`config.mk`:
```
export PLATFORM = asap7
export DESIGN_NAME = uart_receiver
export DESIGN_NICKNAME = d
export VERILOG_FILES = /design/src/rtl/uart_pkg.sv /design/src/rtl/uart_sync2.sv /design/src/rtl/uart_receiver.sv
export SDC_FILE = /design/constraint.sdc
export NUM_CORES = 1
export LEC_CHECK = 0
export BUFFER_PORTS_ARGS = -buffer_cell BUFx2_ASAP7_75t_R
export CAP_MARGIN = 20
export CORE_ASPECT_RATIO = 1.4
export CORE_UTILIZATION = 35
export CORNER = BC
export CTS_BUF_LIST = BUFx16f_ASAP7_75t_R
export DETAILED_ROUTE_END_ITERATION = 6
export SETUP_SLACK_MARGIN = 15.0
export SYNTH_ARGS = -nofsm -noshare
export SYNTH_HDL_FRONTEND = slang
export SYNTH_SLANG_ARGS = --single-unit
```
`constraint.sdc`:
```
# times in ps, capacitances in fF
create_clock -name clk -period 550 [get_ports clk]
set_input_delay 55 -clock clk [delete_from_list [all_inputs] [get_ports clk]]
set_output_delay 55 -clock clk [all_outputs]
set_load 2 [all_outputs]
```
`src/rtl/uart_pkg.sv`:
```
// Shared UART definitions.
// Contents:
//   uart_rx_state_t   - receiver FSM state encoding
//   UART_DATA_BITS    - default payload width of a frame
//   calc_clks_per_bit - clock cycles per bit from clock frequency and baud rate,
//                       rounded to nearest; shared with the transmitter
package uart_pkg;

    typedef enum logic [2:0] {
        IDLE  = 3'd0,
        START = 3'd1,
        DATA  = 3'd2,
        STOP  = 3'd3,
        BREAK = 3'd4
    } uart_rx_state_t;

    localparam int UART_DATA_BITS = 32'sd8;

    function automatic int calc_clks_per_bit(input int clk_hz, input int baud);
        return (clk_hz + (baud / 32'sd2)) / baud;
    endfunction

endpackage

```
`src/rtl/uart_sync2.sv`:
```
// Two-flop synchronizer for an asynchronous single-bit input.
// Both flops reset to 1 so an idle-high line looks idle straight out of reset.
// Ports:
//   clk - sampling clock
//   rst - asynchronous active-low reset
//   d   - asynchronous input
//   q   - synchronized output (2 cycles of latency)
module uart_sync2 (
    input  logic clk,
    input  logic rst,
    input  logic d,
    output logic q
);

    logic meta_r;
    logic sync_r;

    // Two-stage capture of the asynchronous input.
    always_ff @(posedge clk or negedge rst) begin
        if (!rst) begin
            meta_r <= 1'b1;
            sync_r <= 1'b1;
        end else begin
            meta_r <= d;
            sync_r <= meta_r;
        end
    end

    assign q = sync_r;

endmodule

```
`src/rtl/uart_receiver.sv`:
```
// 8N1 UART receiver with mid-bit sampling driven by a clock-cycle baud counter.
// Ports:
//   clk       - system clock, all logic on posedge
//   rst       - asynchronous active-low reset
//   rx        - asynchronous serial input, idle high
//   data      - last correctly framed byte
//   valid     - one-cycle pulse: data was just updated
//   frame_err - one-cycle pulse: stop bit sampled low
//   busy      - high while the FSM is outside IDLE
module uart_receiver
    import uart_pkg::*;
#(
    parameter int CLKS_PER_BIT = 32'sd868,
    parameter int DATA_BITS    = UART_DATA_BITS
) (
    input  logic                 clk,
    input  logic                 rst,
    input  logic                 rx,
    output logic [DATA_BITS-1:0] data,
    output logic                 valid,
    output logic                 frame_err,
    output logic                 busy
);

    localparam int HALF = CLKS_PER_BIT / 32'sd2;
    localparam int CW   = $clog2(CLKS_PER_BIT);
    localparam int IW   = (DATA_BITS > 32'sd1) ? $clog2(DATA_BITS) : 32'sd1;

    if (CLKS_PER_BIT < 32'sd4) begin : g_bad_clks_per_bit
        $error("uart_receiver: CLKS_PER_BIT must be >= 4");
    end

    logic                 rx_s;
    uart_rx_state_t       state_r, state_nx_s;
    logic [CW-1:0]        cnt_r, cnt_nx_s;
    logic [IW-1:0]        idx_r, idx_nx_s;
    logic [DATA_BITS-1:0] shift_r, shift_nx_s;
    logic [DATA_BITS-1:0] data_r, data_nx_s;
    logic                 valid_r, valid_nx_s;
    logic                 ferr_r, ferr_nx_s;

    uart_sync2 u_sync (
        .clk (clk),
        .rst (rst),
        .d   (rx),
        .q   (rx_s)
    );

    // Next-state, counter and strobe decode.
    // The counter holds cycles elapsed since the last sample point (or since
    // leaving IDLE), so the start sample lands HALF cycles after t0 and every
    // later sample CLKS_PER_BIT cycles after the previous one.
    always_comb begin
        state_nx_s = state_r;
        cnt_nx_s   = cnt_r + CW'(1);
        idx_nx_s   = idx_r;
        shift_nx_s = shift_r;
        data_nx_s  = data_r;
        valid_nx_s = 1'b0;
        ferr_nx_s  = 1'b0;
        case (state_r)
            IDLE: begin
                cnt_nx_s = '0;
                if (!rx_s) begin
                    state_nx_s = START;
                end else begin
                    state_nx_s = IDLE;
                end
            end
            START: begin
                if (cnt_r == CW'(HALF - 32'sd1)) begin
                    cnt_nx_s = '0;
                    if (rx_s) begin
                        // Line went back high before mid-start: a glitch.
                        state_nx_s = IDLE;
                    end else begin
                        state_nx_s = DATA;
                        idx_nx_s   = '0;
                    end
                end else begin
                    state_nx_s = START;
                end
            end
            DATA: begin
                if (cnt_r == CW'(CLKS_PER_BIT - 32'sd1)) begin
                    cnt_nx_s            = '0;
                    shift_nx_s[idx_r]   = rx_s;
                    if (idx_r == IW'(DATA_BITS - 32'sd1)) begin
                        state_nx_s = STOP;
                    end else begin
                        idx_nx_s = idx_r + IW'(1);
                    end
                end else begin
                    state_nx_s = DATA;
                end
            end
            STOP: begin
                if (cnt_r == CW'(CLKS_PER_BIT - 32'sd1)) begin
                    // Leaving at mid-stop lets a zero-gap next start be caught.
                    cnt_nx_s = '0;
                    if (rx_s) begin
                        data_nx_s  = shift_r;
                        valid_nx_s = 1'b1;
                        state_nx_s = IDLE;
                    end else begin
                        ferr_nx_s  = 1'b1;
                        state_nx_s = BREAK;
                    end
                end else begin
                    state_nx_s = STOP;
                end
            end
            BREAK: begin
                // A held-low line must not be decoded as a stream of 0x00.
                cnt_nx_s = '0;
                if (rx_s) begin
                    state_nx_s = IDLE;
                end else begin
                    state_nx_s = BREAK;
                end
            end
            default: begin
                state_nx_s = IDLE;
                cnt_nx_s   = '0;
            end
        endcase
    end

    // State, datapath and registered output strobes.
    always_ff @(posedge clk or negedge rst) begin
        if (!rst) begin
            state_r <= IDLE;
            cnt_r   <= '0;
            idx_r   <= '0;
            shift_r <= '0;
            data_r  <= '0;
            valid_r <= 1'b0;
            ferr_r  <= 1'b0;
        end else begin
            state_r <= state_nx_s;
            cnt_r   <= cnt_nx_s;
            idx_r   <= idx_nx_s;
            shift_r <= shift_nx_s;
            data_r  <= data_nx_s;
            valid_r <= valid_nx_s;
            ferr_r  <= ferr_nx_s;
        end
    end

    assign data      = data_r;
    assign valid     = valid_r;
    assign frame_err = ferr_r;
    assign busy      = (state_r != IDLE);

endmodule
```
# Yosys cells after proc, flatten, opt, wreduce, memory -nomap -nowiden
# Index checks and enable logic that the tools add are counted.
# classes
n_addsub	2
n_lt_le_gt_ge	2
n_eq_ne	12
muxes	25
n_reduce_logical	8
# op_table
op	n
2-to-1 mux 3 bit	9
2-to-1 mux 10 bit	2
case mux 10 bit (2 select lines)	1
case mux 3 bit (5 select lines)	1
adder 10 x 1 -> 10 bit, second input constant	1
equality test 10 bit, second input constant	1
equality test 10 x 9 -> 1 bit, second input constant	1
bitwise mux 8 bit	1
2-to-1 mux 1 bit	8
inequality test 2 bit, second input constant	4
equality test 3 x 2 -> 1 bit, second input constant	2
equality test 3 bit, second input constant	2
case mux 3 bit (2 select lines)	1
AND reduction 5 bit	1
less-than comparator 3 x 4 -> 1 bit, second input constant	1
adder 3 x 1 -> 3 bit, second input constant	1
demux 1 bit (select 3 bit)	1
equality test 3 x 1 -> 1 bit, second input constant	1
>= comparator 3 x 1 -> 1 bit, second input constant	1
zero test 3 bit	1
inequality test 3 bit, second input constant	1
AND reduction 3 bit	1
nonzero test 3 bit	1
2-to-1 mux 2 bit	1
other kinds (4)	4
# word_totals
register_bits	36
input_bits	3
output_inout_bits	11
wordCells	58

# Depth between registers and ports, before layout
# Gate-level depths: netlist of the first run.
# depth
depth_word	5
mapped_depth	6
depth_no_buf	5

# By module
# Synthesis of the first run repeated with hierarchy kept, for this count alone.
# unflattened
cells_unflattened	189
hier_area_um2	27.877
# modules_own_cells
module	instances	cells_each	area_each_um2	seq_area_each_um2
uart_receiver	1	184	26.929	12.889
uart_sync2	1	5	0.948	0.758

# Worst setup path before layout of the first run
# Ideal clock, no wire load.
# synth_timing
path_type	register to register
start	register cnt_r[0]
end	register shift_r[5]
setup_ps	4.8
t_arrival_ps	199.6
required_ps	545.2
slack_ps	345.6
path_stages_with_launch	7
n_path_buf	1
synth_period_minus_slack_ps	204.4
path_cell_list	DFFASRHQNx1 > OR4x2 > OR3x1 > OR4x1 > BUFx6f > OR3x1 > AND2x4
# synth_via
elab_chain_len	2
# synth_lines
item	line	source
start, declared	uart_receiver.sv:35	logic [CW-1:0] cnt_r, cnt_nx_s;
start signal, assigned	uart_receiver.sv:141	cnt_r <= cnt_nx_s;
equality test 10 bit	uart_receiver.sv:85	if (cnt_r == CW'(CLKS_PER_BIT - 32'sd1)) begin
AND reduction 2 bit (no source line)	--	
end signal, assigned	uart_receiver.sv:143	shift_r <= shift_nx_s;
end, declared	uart_receiver.sv:37	logic [DATA_BITS-1:0] shift_r, shift_nx_s;
# Every way passes these cells.
# A chain may end at the register's enable or synchronous reset.

# Worst setup path in the final report of the first run
# layout_timing
start	register cnt_r[0]
end	register shift_r[7]
# The elaborated chain is that of the path after synthesis.

==> metrics.log, run 1 <==
INFO  metric run_status = finished clean
INFO  metric cp_max_fo = 8
INFO  metric htree_num_levels = 2
INFO  metric globalRouteTotalUtil = 4.775%
INFO  metric finalWorstPathRequiredPeriod = 224.9 ps
INFO  metric clock_tree.root_cell = BUFx16f_ASAP7_75t_R
INFO  metric synth_top_flop_cell = DFFASRHQNx1_ASAP7_75t_R
INFO  metric reg2reg_slack = 325 ps
INFO  metric core_area = 72.83 µm²
INFO  metric synth_cell_type_count = 28
INFO  metric min_period_over_period = 40.89%
INFO  metric ys_seq_elements = 36
INFO  metric clkLatencyLatePin = 32 ps
INFO  metric share_seq_of_total_power = 30.8%
INFO  metric globalRoute.totalOverflow = 0
INFO  metric slew_headroom = 60.38%
INFO  metric synthToLayoutAreaGrowth = 23.45%
INFO  metric via_per_inst = 5.417
INFO  metric reg2regPathDepth = 5
INFO  metric clockBufferDepth = 2
INFO  metric numCtsBuffers = 5
INFO  metric hold_viol_final = 0
INFO  metric global_route_wire_length_before_repair = 689 µm
INFO  metric fin_nets = 230
INFO  metric cp-start-kind = register
INFO  metric mappedNetlistArea = 26.36 µm²
INFO  metric power.clock.fraction = 66.5%
INFO  metric vias = 1636
INFO  metric post-cts-setup-buffers = 0
INFO  metric seq_area_frac_synth = 51.77%
INFO  metric ios = 14
INFO  metric holdCritStartpoint = rx
INFO  metric crit_end_element = register
INFO  metric combPwrFrac = 2.7%
INFO  metric die_w = 9.334 µm
INFO  metric worst_slew_pin_slew = 126.8 ps
INFO  metric start_of_the_worst_register_to_register_path = cnt_r[0]
INFO  metric gpl.final_weighted_congestion = 0.5012
INFO  metric worst_setup_hold_path_clk_slew = 9 ps
INFO  metric critical_path_arrival = 241 ps
INFO  metric synth_async_sr_flop_share = 100.0%
INFO  metric maxCapViolCount = 0
INFO  metric power.share.switching = 24.76%
INFO  metric drtPass1Iterations = 2
INFO  metric cp.buffers_inverters = 0
INFO  metric finalClockSkew = 1.932 ps
INFO  metric port_buffers = 13
INFO  metric cp_top_family = simple AND/OR/NAND/NOR gates
INFO  metric static-leakage-power = 16.02 nW
INFO  metric ctsResizeCount = 0
INFO  metric synthesized_area_per_cell = 0.1515 µm²
INFO  metric vdd.ir_drop.worst = 1816 µV
INFO  metric chipHeight = 12.27 µm
INFO  metric cts_tree = done
INFO  metric drt_drc_violations_left = 0
INFO  metric first_global_vias = 1522
INFO  metric worstHoldPathCells = 1
INFO  metric timing.fmax = 4446 MHz
INFO  metric post_cts_hold_buffer_count = 0
INFO  metric timing.setup.critical_path_class = reg -> reg
INFO  metric cts.sinks = 36
INFO  metric setup_viol = 0
INFO  metric timing.setup.tns = 0 ps
INFO  metric slew_viol_final = 0
INFO  metric path_cells = OR4x2 > OR3x1 > OR4x1 > OA21x2 > AOI21x1
INFO  metric grt_max_degree = 37
INFO  metric timing.final.ws_setup = 325.1 ps
INFO  metric drt_wl_total = 420 µm
INFO  metric setup_repair_after_global_routing_missed_its_margin = no
INFO  metric dp_slack = 329.3 ps
INFO  metric antenna_cells = 0
INFO  metric postRouteAntennaNets = 0
INFO  metric starting_density_of_the_core = 36.20%
INFO  metric nFillCells = 397
INFO  metric synth_cells = 174
INFO  metric whs_endpoint = u_sync.meta_r
INFO  metric netSwitchingPower = 0.04695 mW
INFO  metric crit_required = 566 ps
INFO  metric drive_above_1_share = 27.63%
INFO  metric multi_input_comb_area = 11.37 µm²
INFO  metric cp_slowest_cell = DFFASRHQNx1_ASAP7_75t_R
INFO  metric p_int = 0.1426 mW
INFO  metric rr_endpoint = shift_r[7]
INFO  metric dpl.hpwl = 313.9 µm
INFO  metric hold_class = in -> reg
INFO  metric critPathMaxStageDelay = 57 ps
INFO  metric die_area = 114.5 µm²
INFO  metric power_per_cell_area = 5826 nW/µm²
INFO  metric flip_flop_and_latch_area = 13.65 µm²
INFO  metric yosys_warnings = 1
INFO  metric drt_iter0_drc = 39
INFO  metric floorplan.rows = 37
INFO  metric post_drt_wl_per_cell = 1.391 µm
## worst max path at each step
stage                         from         end  depth (start not counted)  slack, ps
final                     cnt_r[0]  shift_r[7]                          5        325
after global routing      cnt_r[0]  shift_r[7]                          5        321
after CTS                 cnt_r[0]  shift_r[7]                          5        327
after detailed placement  cnt_r[0]  shift_r[7]                          5        329
after global placement    cnt_r[0]  shift_r[7]                          5        331
after floorplan           cnt_r[0]  shift_r[5]                          6        346
## worst reg2reg max path: stages, from the launching register on
cell                     delay [ps]
DFFASRHQNx1_ASAP7_75t_R          57
OR4x2_ASAP7_75t_R                42
OR3x1_ASAP7_75t_R                27
OR4x1_ASAP7_75t_R                47
OA21x2_ASAP7_75t_R               28
AOI21x1_ASAP7_75t_R               9
## final cells by class
type	instances	area share, %
timing repair buffer	13	2.912
sequential	36	41.94
tap	74	6.631
tie	36	4.839
clock inverter	3	0.5376
clock buffer	5	4.928
inverter	24	3.271
multi-input combinational	111	34.95
## cells by family after synthesis
| family | count (synthesis) | share of synthesized area, % |
|---|---|---|
| AO/OA/AOI/OAI | 29 | 12.83 |
| flip-flops | 36 | 51.77 |
| AND/OR/NAND/NOR | 79 | 28.48 |
| other | 1 | 0.1659 |
| XOR/XNOR | 3 | 1.825 |
| buffers and inverters | 26 | 4.923 |
## layer usage
metal  wire, µm  global-route usage (%)  part of all wire, %
M2          153                   9.258                   36
M3          234                   10.60                   56
M4           22                   1.675                  5.2
M5            9                   1.692                  2.1
M6            0                       0                    0
M7            0                       0                    0
## placed cells by master, fill, tap and decap left out, drive strengths merged
cell type,synthesis,layout
XOR2,2,2
AO22,1,1
AO21,3,3
TIEHI,1,36
OR4,10,10
OA31,1,1
AND3,10,10
OR3,17,17
AND2,20,20
DFFASRHQN,36,36
BUF,2,18
AO32,2,2
AOI21,11,11
OR2,4,4
OA21,3,3
NOR2,8,8
INV,24,27
NAND2,9,9
OAI21,8,8
OR5,1,1
XNOR2,1,1
## cells in the mapped netlist (2+ instances only)
cell / number / area [µm²]
NAND2x1_ASAP7_75t_R: 9 / 0.7873
OA21x2_ASAP7_75t_R: 3 / 0.3062
OR2x2_ASAP7_75t_R: 4 / 0.3499
NOR2x1_ASAP7_75t_R: 8 / 0.6998
DFFASRHQNx1_ASAP7_75t_R: 36 / 13.65
AO32x1_ASAP7_75t_R: 2 / 0.2333
INVx1_ASAP7_75t_R: 23 / 1.006
OAI21x1_ASAP7_75t_R: 8 / 0.9331
OR3x4_ASAP7_75t_R: 4 / 0.5249
OR3x1_ASAP7_75t_R: 12 / 1.050
AND2x4_ASAP7_75t_R: 3 / 0.4374
AND3x1_ASAP7_75t_R: 10 / 0.8748
AOI21x1_ASAP7_75t_R: 11 / 1.283
AND2x2_ASAP7_75t_R: 17 / 1.487
OR4x1_ASAP7_75t_R: 6 / 0.6124
OR4x2_ASAP7_75t_R: 4 / 0.4666
XOR2x2_ASAP7_75t_R: 2 / 0.3208
AO21x1_ASAP7_75t_R: 2 / 0.1750
## sequential cells by signal, summed over array words and instances, names as in the netlist
register	flops
cnt_r	10
data	8
shift_r	8
idx_r	3
state_r	3
frame_err	1
u_sync.meta_r	1
u_sync.q	1
valid	1
## per-stage QoR
step	power (mW)	hold slack, ps	std cells	util [%]	area (µm²)
floorplan	0.06205	29.21	209	-	27.89
global placement	0.06449	31.58	294	42.24	30.76
detailed placement	0.06450	32.32	294	42.24	30.76
CTS	0.1914	22.31	302	44.68	32.54
global route	0.1955	20.73	302	44.68	32.54
finish	0.1896	23.18	302	44.68	32.54
## power by group through the flow
stage | Clock [mW] | Combinational [mW] | Sequential [mW]
finish | 0.126 | 0.00521 | 0.0583
global route | 0.132 | 0.00568 | 0.0582
CTS | 0.128 | 0.00522 | 0.0583
detailed placement | 0 | 0.00521 | 0.0593
global placement | 0 | 0.00522 | 0.0593
floorplan | 0 | 0.00284 | 0.0592
(Power assumes the default switching activity.)
==> inputs of run 2 (changes only) <==
==> constraint.sdc (replaced) <==
# times in ps, capacitances in fF
create_clock -name clk -period 230 [get_ports clk]
set_input_delay 23 -clock clk [delete_from_list [all_inputs] [get_ports clk]]
set_output_delay 23 -clock clk [all_outputs]
set_load 2 [all_outputs]
==> run 2 against run 1 <==
  * Clock skew increased by 0.75 ps
  * Die area unchanged
  * Hold slack worse by 20 ps
  * Worst setup slack lost 300 ps
  * Critical endpoint is now cnt_r[9]
  * Count of clock-buffer cells in the layout is the same
  * Sequential power rose by 140%
  * Sequential share of layout area decreased by 1.1 points
  * Routed wire length up 1.9%
  * Global-route usage increased by 0.37 points
  * Final area increased by 2.6%
  * Core utilization rose by 1.2 points
  * Largest cell class unchanged
  * Critical path depth rose by 1
==> metrics.log, run 2 (synthesis gave the netlist of run 1 again) <==
INFO  metric crit_end_element = register
INFO  metric clockBufferDepth = 2 (unchanged)
INFO  metric critical_path_arrival = 226 ps (-15 ps)
INFO  metric min_period_over_period = 90.72% (+50 points)
INFO  metric dpl.hpwl = 332 µm (+5.8%)
INFO  metric numCtsBuffers = 5 (unchanged)
INFO  metric antenna_cells = 0 (unchanged)
INFO  metric power.clock.fraction = 66.2% (-0.3 points)
INFO  metric globalRoute.totalOverflow = 0 (unchanged)
INFO  metric start_of_the_worst_register_to_register_path = cnt_r[1]
INFO  metric cp.buffers_inverters = 1 (+1)
INFO  metric path_cells = BUFx3 > OR5x1 > OR3x1 > OR3x1 > XNOR2x2 > AND2x2
INFO  metric grt_max_degree = 20 (-46%)
INFO  metric timing.setup.critical_path_class = reg -> reg
INFO  metric globalRoutem4Util = 1.746% (+0.071 points)
INFO  metric timing.final.ws_setup = 21.34 ps (-303.8 ps)
INFO  metric cp_top_family = simple AND/OR/NAND/NOR gates
INFO  metric run_status = finished clean
INFO  metric cts.sinks = 36 (unchanged)
INFO  metric clkLatencyLatePin = 32 ps (about the same)
INFO  metric cp_slowest_cell = DFFASRHQNx1_ASAP7_75t_R
INFO  metric dp_slack = 20.85 ps (-308.5 ps)
INFO  metric drt_iter0_drc = 24 (-38%)
INFO  metric share_seq_of_total_power = 30.6% (-0.2 points)
INFO  metric critPathMaxStageDelay = 45 ps (-12 ps)
INFO  metric holdCritStartpoint = rx
INFO  metric setup_viol = 0 (unchanged)
INFO  metric largest_register_ff_count = 10 (unchanged)
INFO  metric synthToLayoutAreaGrowth = 26.71%
INFO  metric p_int = 0.3425 mW (+140%)
INFO  metric postLayoutCellArea = 33.40 µm² (+2.6%)
INFO  metric drive_above_1_share = 31.09% (+3.5 points)
INFO  metric floorplan.rows = 37 (unchanged)
INFO  metric finalWorstPathRequiredPeriod = 208.7 ps (-16.25 ps)
INFO  metric timing.hold.ws = 3.087 ps (-20.09 ps)
INFO  metric cp_max_fo = 4 (-4)
INFO  metric vias = 1653 (+1.0%)
INFO  metric grtUsagem2 = 9.819% (+0.56 points)
INFO  metric finalPower = 0.4551 mW (+140%)
INFO  metric clock_tree.root_cell = BUFx16f_ASAP7_75t_R
INFO  metric globalRouteTotalUtil = 5.140% (+0.37 points)
INFO  metric die_w = 9.334 µm (unchanged)
INFO  metric netSwitchingPower = 0.1126 mW (+140%)
INFO  metric dpl.cell_count = 302 (+2.7%)
INFO  metric via_per_inst = 5.298 (-2.2%)
INFO  metric postRouteAntennaNets = 0 (unchanged)
INFO  metric power_per_cell_area = 13630 nW/µm² (+130%)
INFO  metric core_area = 72.83 µm² (unchanged)
INFO  metric worst_slew_pin_slew = 67.93 ps (-58.84 ps)
INFO  metric die_area = 114.5 µm² (unchanged)
INFO  metric ios = 14 (unchanged)
INFO  metric grt_most_used_layer = M3
INFO  metric setup_repair_after_global_routing_missed_its_margin = no
INFO  metric worst_setup_path_startpoint = cnt_r[1]
INFO  metric static-leakage-power = 17.12 nW (+6.9%)
INFO  metric timing.fmax = 4792 MHz (+7.8%)
INFO  metric regMostFlops = cnt_r
INFO  metric hold_viol_final = 0 (unchanged)
INFO  metric global_route_wire_length_before_repair = 738 µm (+7.1%)
INFO  metric finalClockSkew = 2.682 ps (+0.7495 ps)
INFO  metric vdd.ir_drop.worst = 5857 µV (+220%)
INFO  metric power.share.switching = 24.74% (about the same)
INFO  metric combPwrFrac = 3.1% (+0.4 points)
INFO  metric cts_tree = done
INFO  metric post_drt_wl_per_cell = 1.372 µm (-1.4%)
INFO  metric crit_required = 247 ps (-319 ps)
INFO  metric timing.setup.tns = 0 ps (unchanged)
INFO  metric hold_class = in -> reg
INFO  metric instances_no_fill = 312 (+3.3%)
INFO  metric slew_viol_final = 0 (unchanged)
INFO  metric layout_common_cells = 36 x DFFASRHQNx1_ASAP7_75t_R, 36 x TIEHIx1_ASAP7_75t_R, 23 x INVx1_ASAP7_75t_R, 17 x AND2x2_ASAP7_75t_R, 15 x BUFx2_ASAP7_75t_R
INFO  metric starting_density_of_the_core = 36.20% (unchanged)
INFO  metric port_buffers = 13 (unchanged)
INFO  metric cp-start-kind = register
INFO  metric worst_setup_hold_path_clk_slew = 8 ps (about the same)
INFO  metric drt_drc_violations_left = 0 (unchanged)
INFO  metric drt_wl_total = 428 µm (+1.9%)
INFO  metric end_of_flow_core_utilization = 45.87% (+1.2 points)
INFO  metric gpl.final_weighted_congestion = 0.4909 (-2.1%)
INFO  metric detailed_place.area = 31.46 µm² (+2.3%)
INFO  metric maxCapViolCount = 0 (unchanged)
INFO  metric grtUsagem3 = 11.58% (+0.98 points)
INFO  metric slew_headroom = 78.77% (+18 points)
INFO  metric post-cts-setup-buffers = 0 (unchanged)
INFO  metric first_global_vias = 1615 (+6.1%)
INFO  metric chipHeight = 12.27 µm (unchanged)
INFO  metric drtPass1Iterations = 2 (unchanged)
INFO  metric fin_nets = 240 (+4.3%)
INFO  metric cp_common_cell = OR3x1_ASAP7_75t_R
INFO  metric htree_num_levels = 2 (unchanged)
==> run 2: cell types whose count changed in the layout (fill, tap and decap cells not counted), sizes merged <==
| cell | change |
|---|---|
| BUF | +10 |
==> run 2: layout make-up <==
type / count / area (µm²)
Clock inverter: 3 / 0.1750
Tie cell: 36 / 1.575
Clock buffer: 5 / 1.604
Sequential cell: 36 / 13.65
Fill cell: 398 / 39.42
Tap cell: 74 / 2.158
Timing Repair Buffer: 23 / 1.793
Inverter: 24 / 1.064
Multi-Input combinational cell: 111 / 11.39
==> run 2: repair_timing <==
item | in CTS | in global routing
endpoints found under the setup margin | 0 | 1
gates resized for setup | 0 | 1
hold endpoints to repair | 1 | 1
hold buffers | 1 | 1
==> run 2: final timing paths <==
path	to	slack, ps	cells after the start
worst max-delay path	cnt_r[9]	21	6
worst min-delay path	u_sync.meta_r	3	2
worst max register to register	cnt_r[9]	21	6
worst min register to register	u_sync.q	32	1
max in group asynchronous	valid	166	3
min in group asynchronous	data[3]	11	2
==> run 2: routing by layer <==
metal  wire length, µm  part of all wire [%]
M2                 151                    35
M3                 240                    56
M4                  26                   6.1
M5                  11                   2.6
M6                   0                     0
M7                   0                     0
==> run 2: power by group through the flow <==
stage                     sequential, mW  combinational, mW  clock (mW)
after floorplan                    0.142            0.00677           0
after global placement             0.142             0.0135           0
after detailed placement           0.142             0.0136           0
after CTS                          0.139             0.0140       0.306
after global routing               0.139             0.0157       0.316
final                              0.139             0.0143       0.301
==> inputs of run 3 (changes only) <==
--- a/config.mk
+++ b/config.mk
@@ -12,6 +12,7 @@
 export CORNER = BC
 export CTS_BUF_LIST = BUFx16f_ASAP7_75t_R
 export DETAILED_ROUTE_END_ITERATION = 6
+export HOLD_SLACK_MARGIN = 15.0
 export SETUP_SLACK_MARGIN = 15.0
 export SYNTH_ARGS = -nofsm -noshare
 export SYNTH_HDL_FRONTEND = slang
==> run 3 against run 2 <==
  * Worst setup slack got worse by 0.25 ps
  * Register-to-register slack barely moved
  * Largest power group unchanged
  * Highest routed layer unchanged
  * Clock power barely moved
==> metrics.log, run 3 (synthesis gave the netlist of run 1 again) <==
INFO  metric run_status = finished clean
INFO  metric finalClockSkew = 2.663 ps (-0.01890 ps)
INFO  metric reg2regPathDepth = 6 (unchanged)
INFO  metric setup_repair_after_global_routing_missed_its_margin = no
INFO  metric globalRoute.totalOverflow = 0 (unchanged)
INFO  metric synthToLayoutAreaGrowth = 28.10%
INFO  metric largest_register_ff_count = 10 (unchanged)
INFO  metric first_global_vias = 1649 (+2.1%)
INFO  metric setup_viol = 0 (unchanged)
INFO  metric slew_headroom = 78.67% (-0.10 points)
INFO  metric path_cells = BUFx3 > OR5x1 > OR3x1 > OR3x1 > XNOR2x2 > AND2x2
INFO  metric cp_max_fo = 4 (unchanged)
INFO  metric core_area = 72.83 µm² (unchanged)
INFO  metric antenna_cells = 0 (unchanged)
INFO  metric floorplan.rows = 37 (unchanged)
INFO  metric start_of_the_worst_register_to_register_path = cnt_r[1]
INFO  metric critical_path_arrival = 226 ps (about the same)
INFO  metric worst_setup_path_startpoint = cnt_r[1]
INFO  metric timing.fmax = 4787 MHz (-0.12%)
INFO  metric fin_nets = 245 (+2.1%)
INFO  metric crit_end_element = register
INFO  metric chipHeight = 12.27 µm (unchanged)
INFO  metric drt_iter0_drc = 37 (+54%)
INFO  metric gpl.final_weighted_congestion = 0.4909 (unchanged)
INFO  metric dpl.hpwl = 332 µm (unchanged)
INFO  metric cp_common_cell = OR3x1_ASAP7_75t_R
INFO  metric drtPass1Iterations = 3 (+1)
INFO  metric vdd.ir_drop.worst = 5946 µV (+1.5%)
INFO  metric port_buffers = 13 (unchanged)
INFO  metric critPathMaxStageDelay = 45 ps (about the same)
INFO  metric numCtsBuffers = 5 (unchanged)
INFO  metric worst_setup_hold_path_clk_slew = 8 ps (about the same)
INFO  metric cts_tree = done
INFO  metric postRouteAntennaNets = 0 (unchanged)
INFO  metric drt_drc_violations_left = 0 (unchanged)
INFO  metric drive_above_1_share = 32.51% (+1.4 points)
INFO  metric cp_top_family = simple AND/OR/NAND/NOR gates
INFO  metric reg2reg_slack = 21 ps (about the same)
INFO  metric die_w = 9.334 µm (unchanged)
INFO  metric timing.setup.critical_path_class = reg -> reg
INFO  metric cp.buffers_inverters = 1 (unchanged)
INFO  metric maxCapViolCount = 0 (unchanged)
INFO  metric min_period_over_period = 90.83% (+0.11 points)
INFO  metric cp-start-kind = register
INFO  metric slew_viol_final = 0 (unchanged)
INFO  metric drt_wl_total = 440 µm (+2.8%)
INFO  metric postLayoutCellArea = 33.77 µm² (+1.1%)
INFO  metric static-leakage-power = 17.34 nW (+1.3%)
INFO  metric grt_max_degree = 20 (unchanged)
INFO  metric hold_viol_final = 0 (unchanged)
INFO  metric htree_num_levels = 2 (unchanged)
INFO  metric via_per_inst = 5.350 (+0.98%)
INFO  metric layout_common_cells = 36 x DFFASRHQNx1_ASAP7_75t_R, 36 x TIEHIx1_ASAP7_75t_R, 23 x INVx1_ASAP7_75t_R, 20 x BUFx2_ASAP7_75t_R, 17 x AND2x2_ASAP7_75t_R
INFO  metric power_per_cell_area = 13540 nW/µm² (-0.65%)
INFO  metric timing.setup.tns = 0 ps (unchanged)
INFO  metric cts.sinks = 36 (unchanged)
INFO  metric clockBufferDepth = 2 (unchanged)
INFO  metric ios = 14 (unchanged)
INFO  metric finalWorstPathRequiredPeriod = 208.9 ps (+0.2482 ps)
INFO  metric regMostFlops = cnt_r
INFO  metric post_drt_wl_per_cell = 1.388 µm (+1.2%)
INFO  metric crit_required = 247 ps (about the same)
INFO  metric detailed_place.area = 31.46 µm² (unchanged)
INFO  metric cp_slowest_cell = DFFASRHQNx1_ASAP7_75t_R
INFO  metric globalRouteTotalUtil = 5.278% (+0.14 points)
INFO  metric starting_density_of_the_core = 36.20% (unchanged)
INFO  metric die_area = 114.5 µm² (unchanged)
INFO  metric worst_slew_pin_slew = 68.26 ps (+0.3284 ps)
INFO  metric vias = 1696 (+2.6%)
INFO  metric count_of_cell_instances_traversed_by_the_critical_path = 6 (unchanged)
INFO  metric hold_class = in -> async
INFO  metric clkLatencyLatePin = 32 ps (about the same)
INFO  metric clock_tree.root_cell = BUFx16f_ASAP7_75t_R
INFO  metric global_route_wire_length_before_repair = 755 µm (+2.3%)
==> run 3: final cells by class <==
class / count / area [µm²]
clock buffer: 5 / 1.604
clock inverter: 3 / 0.1750
fill: 398 / 39.06
inverter: 24 / 1.064
multi-input combinational: 111 / 11.39
sequential: 36 / 13.65
tap: 74 / 2.158
tie: 36 / 1.575
timing repair buffer: 28 / 2.158
==> run 3: layer usage <==
layer	part of all wire, %	GRT usage, %	wire length [µm]	vias up
M1	-	-	-	679
M2	35	9.921	154	952
M3	57	12.04	249	54
M4	5.5	1.818	24	11
M5	2.5	1.840	11	0
M6	0	0	0	0
M7	0	0	0	-
==> run 3: path summary, 6_finish.rpt <==
kind / endpoint
max in group asynchronous: cnt_r[2]
worst min-delay path: u_sync.meta_r
worst max-delay path: cnt_r[9]
worst max register to register: cnt_r[9]
worst min register to register: u_sync.q
min in group clk: u_sync.meta_r
==> run 3: worst register-to-register path: stages (launching register included) <==
cell,delay [ps]
DFFASRHQNx1_ASAP7_75t_R,45
BUFx3_ASAP7_75t_R,20
OR5x1_ASAP7_75t_R,42
OR3x1_ASAP7_75t_R,27
OR3x1_ASAP7_75t_R,25
XNOR2x2_ASAP7_75t_R,22
AND2x2_ASAP7_75t_R,14
==> run 3: what timing repair did <==
action / in CTS / in global routing
resized for setup: 0 / 1
setup buffers: 0 / 0
hold endpoints to repair: 18 / 0
setup endpoints to repair: 0 / 1
hold buffers: 7 / 0
==> run 3: power breakdown <==
group          internal [mW]  leakage (nW)  total (mW)  switching [mW]
registers              0.139          3.71       0.139        0.000864
clock network          0.202          1.73       0.301          0.0999
logic                0.00387          11.9      0.0163          0.0124
==> run 3: metrics by stage <==
step	worst slack (ps)	power, mW	hold slack [ps]	util, %	std cells
after floorplan	25.61	0.1484	-2.792	-	209
after global placement	23.34	0.1552	24.03	43.20	302
after global routing	15.51	0.4725	25.27	46.37	317
after CTS	17.72	0.4616	25.24	46.35	317
after detailed placement	20.85	0.1554	24.10	43.20	302
final	21.09	0.4571	25.17	46.37	317
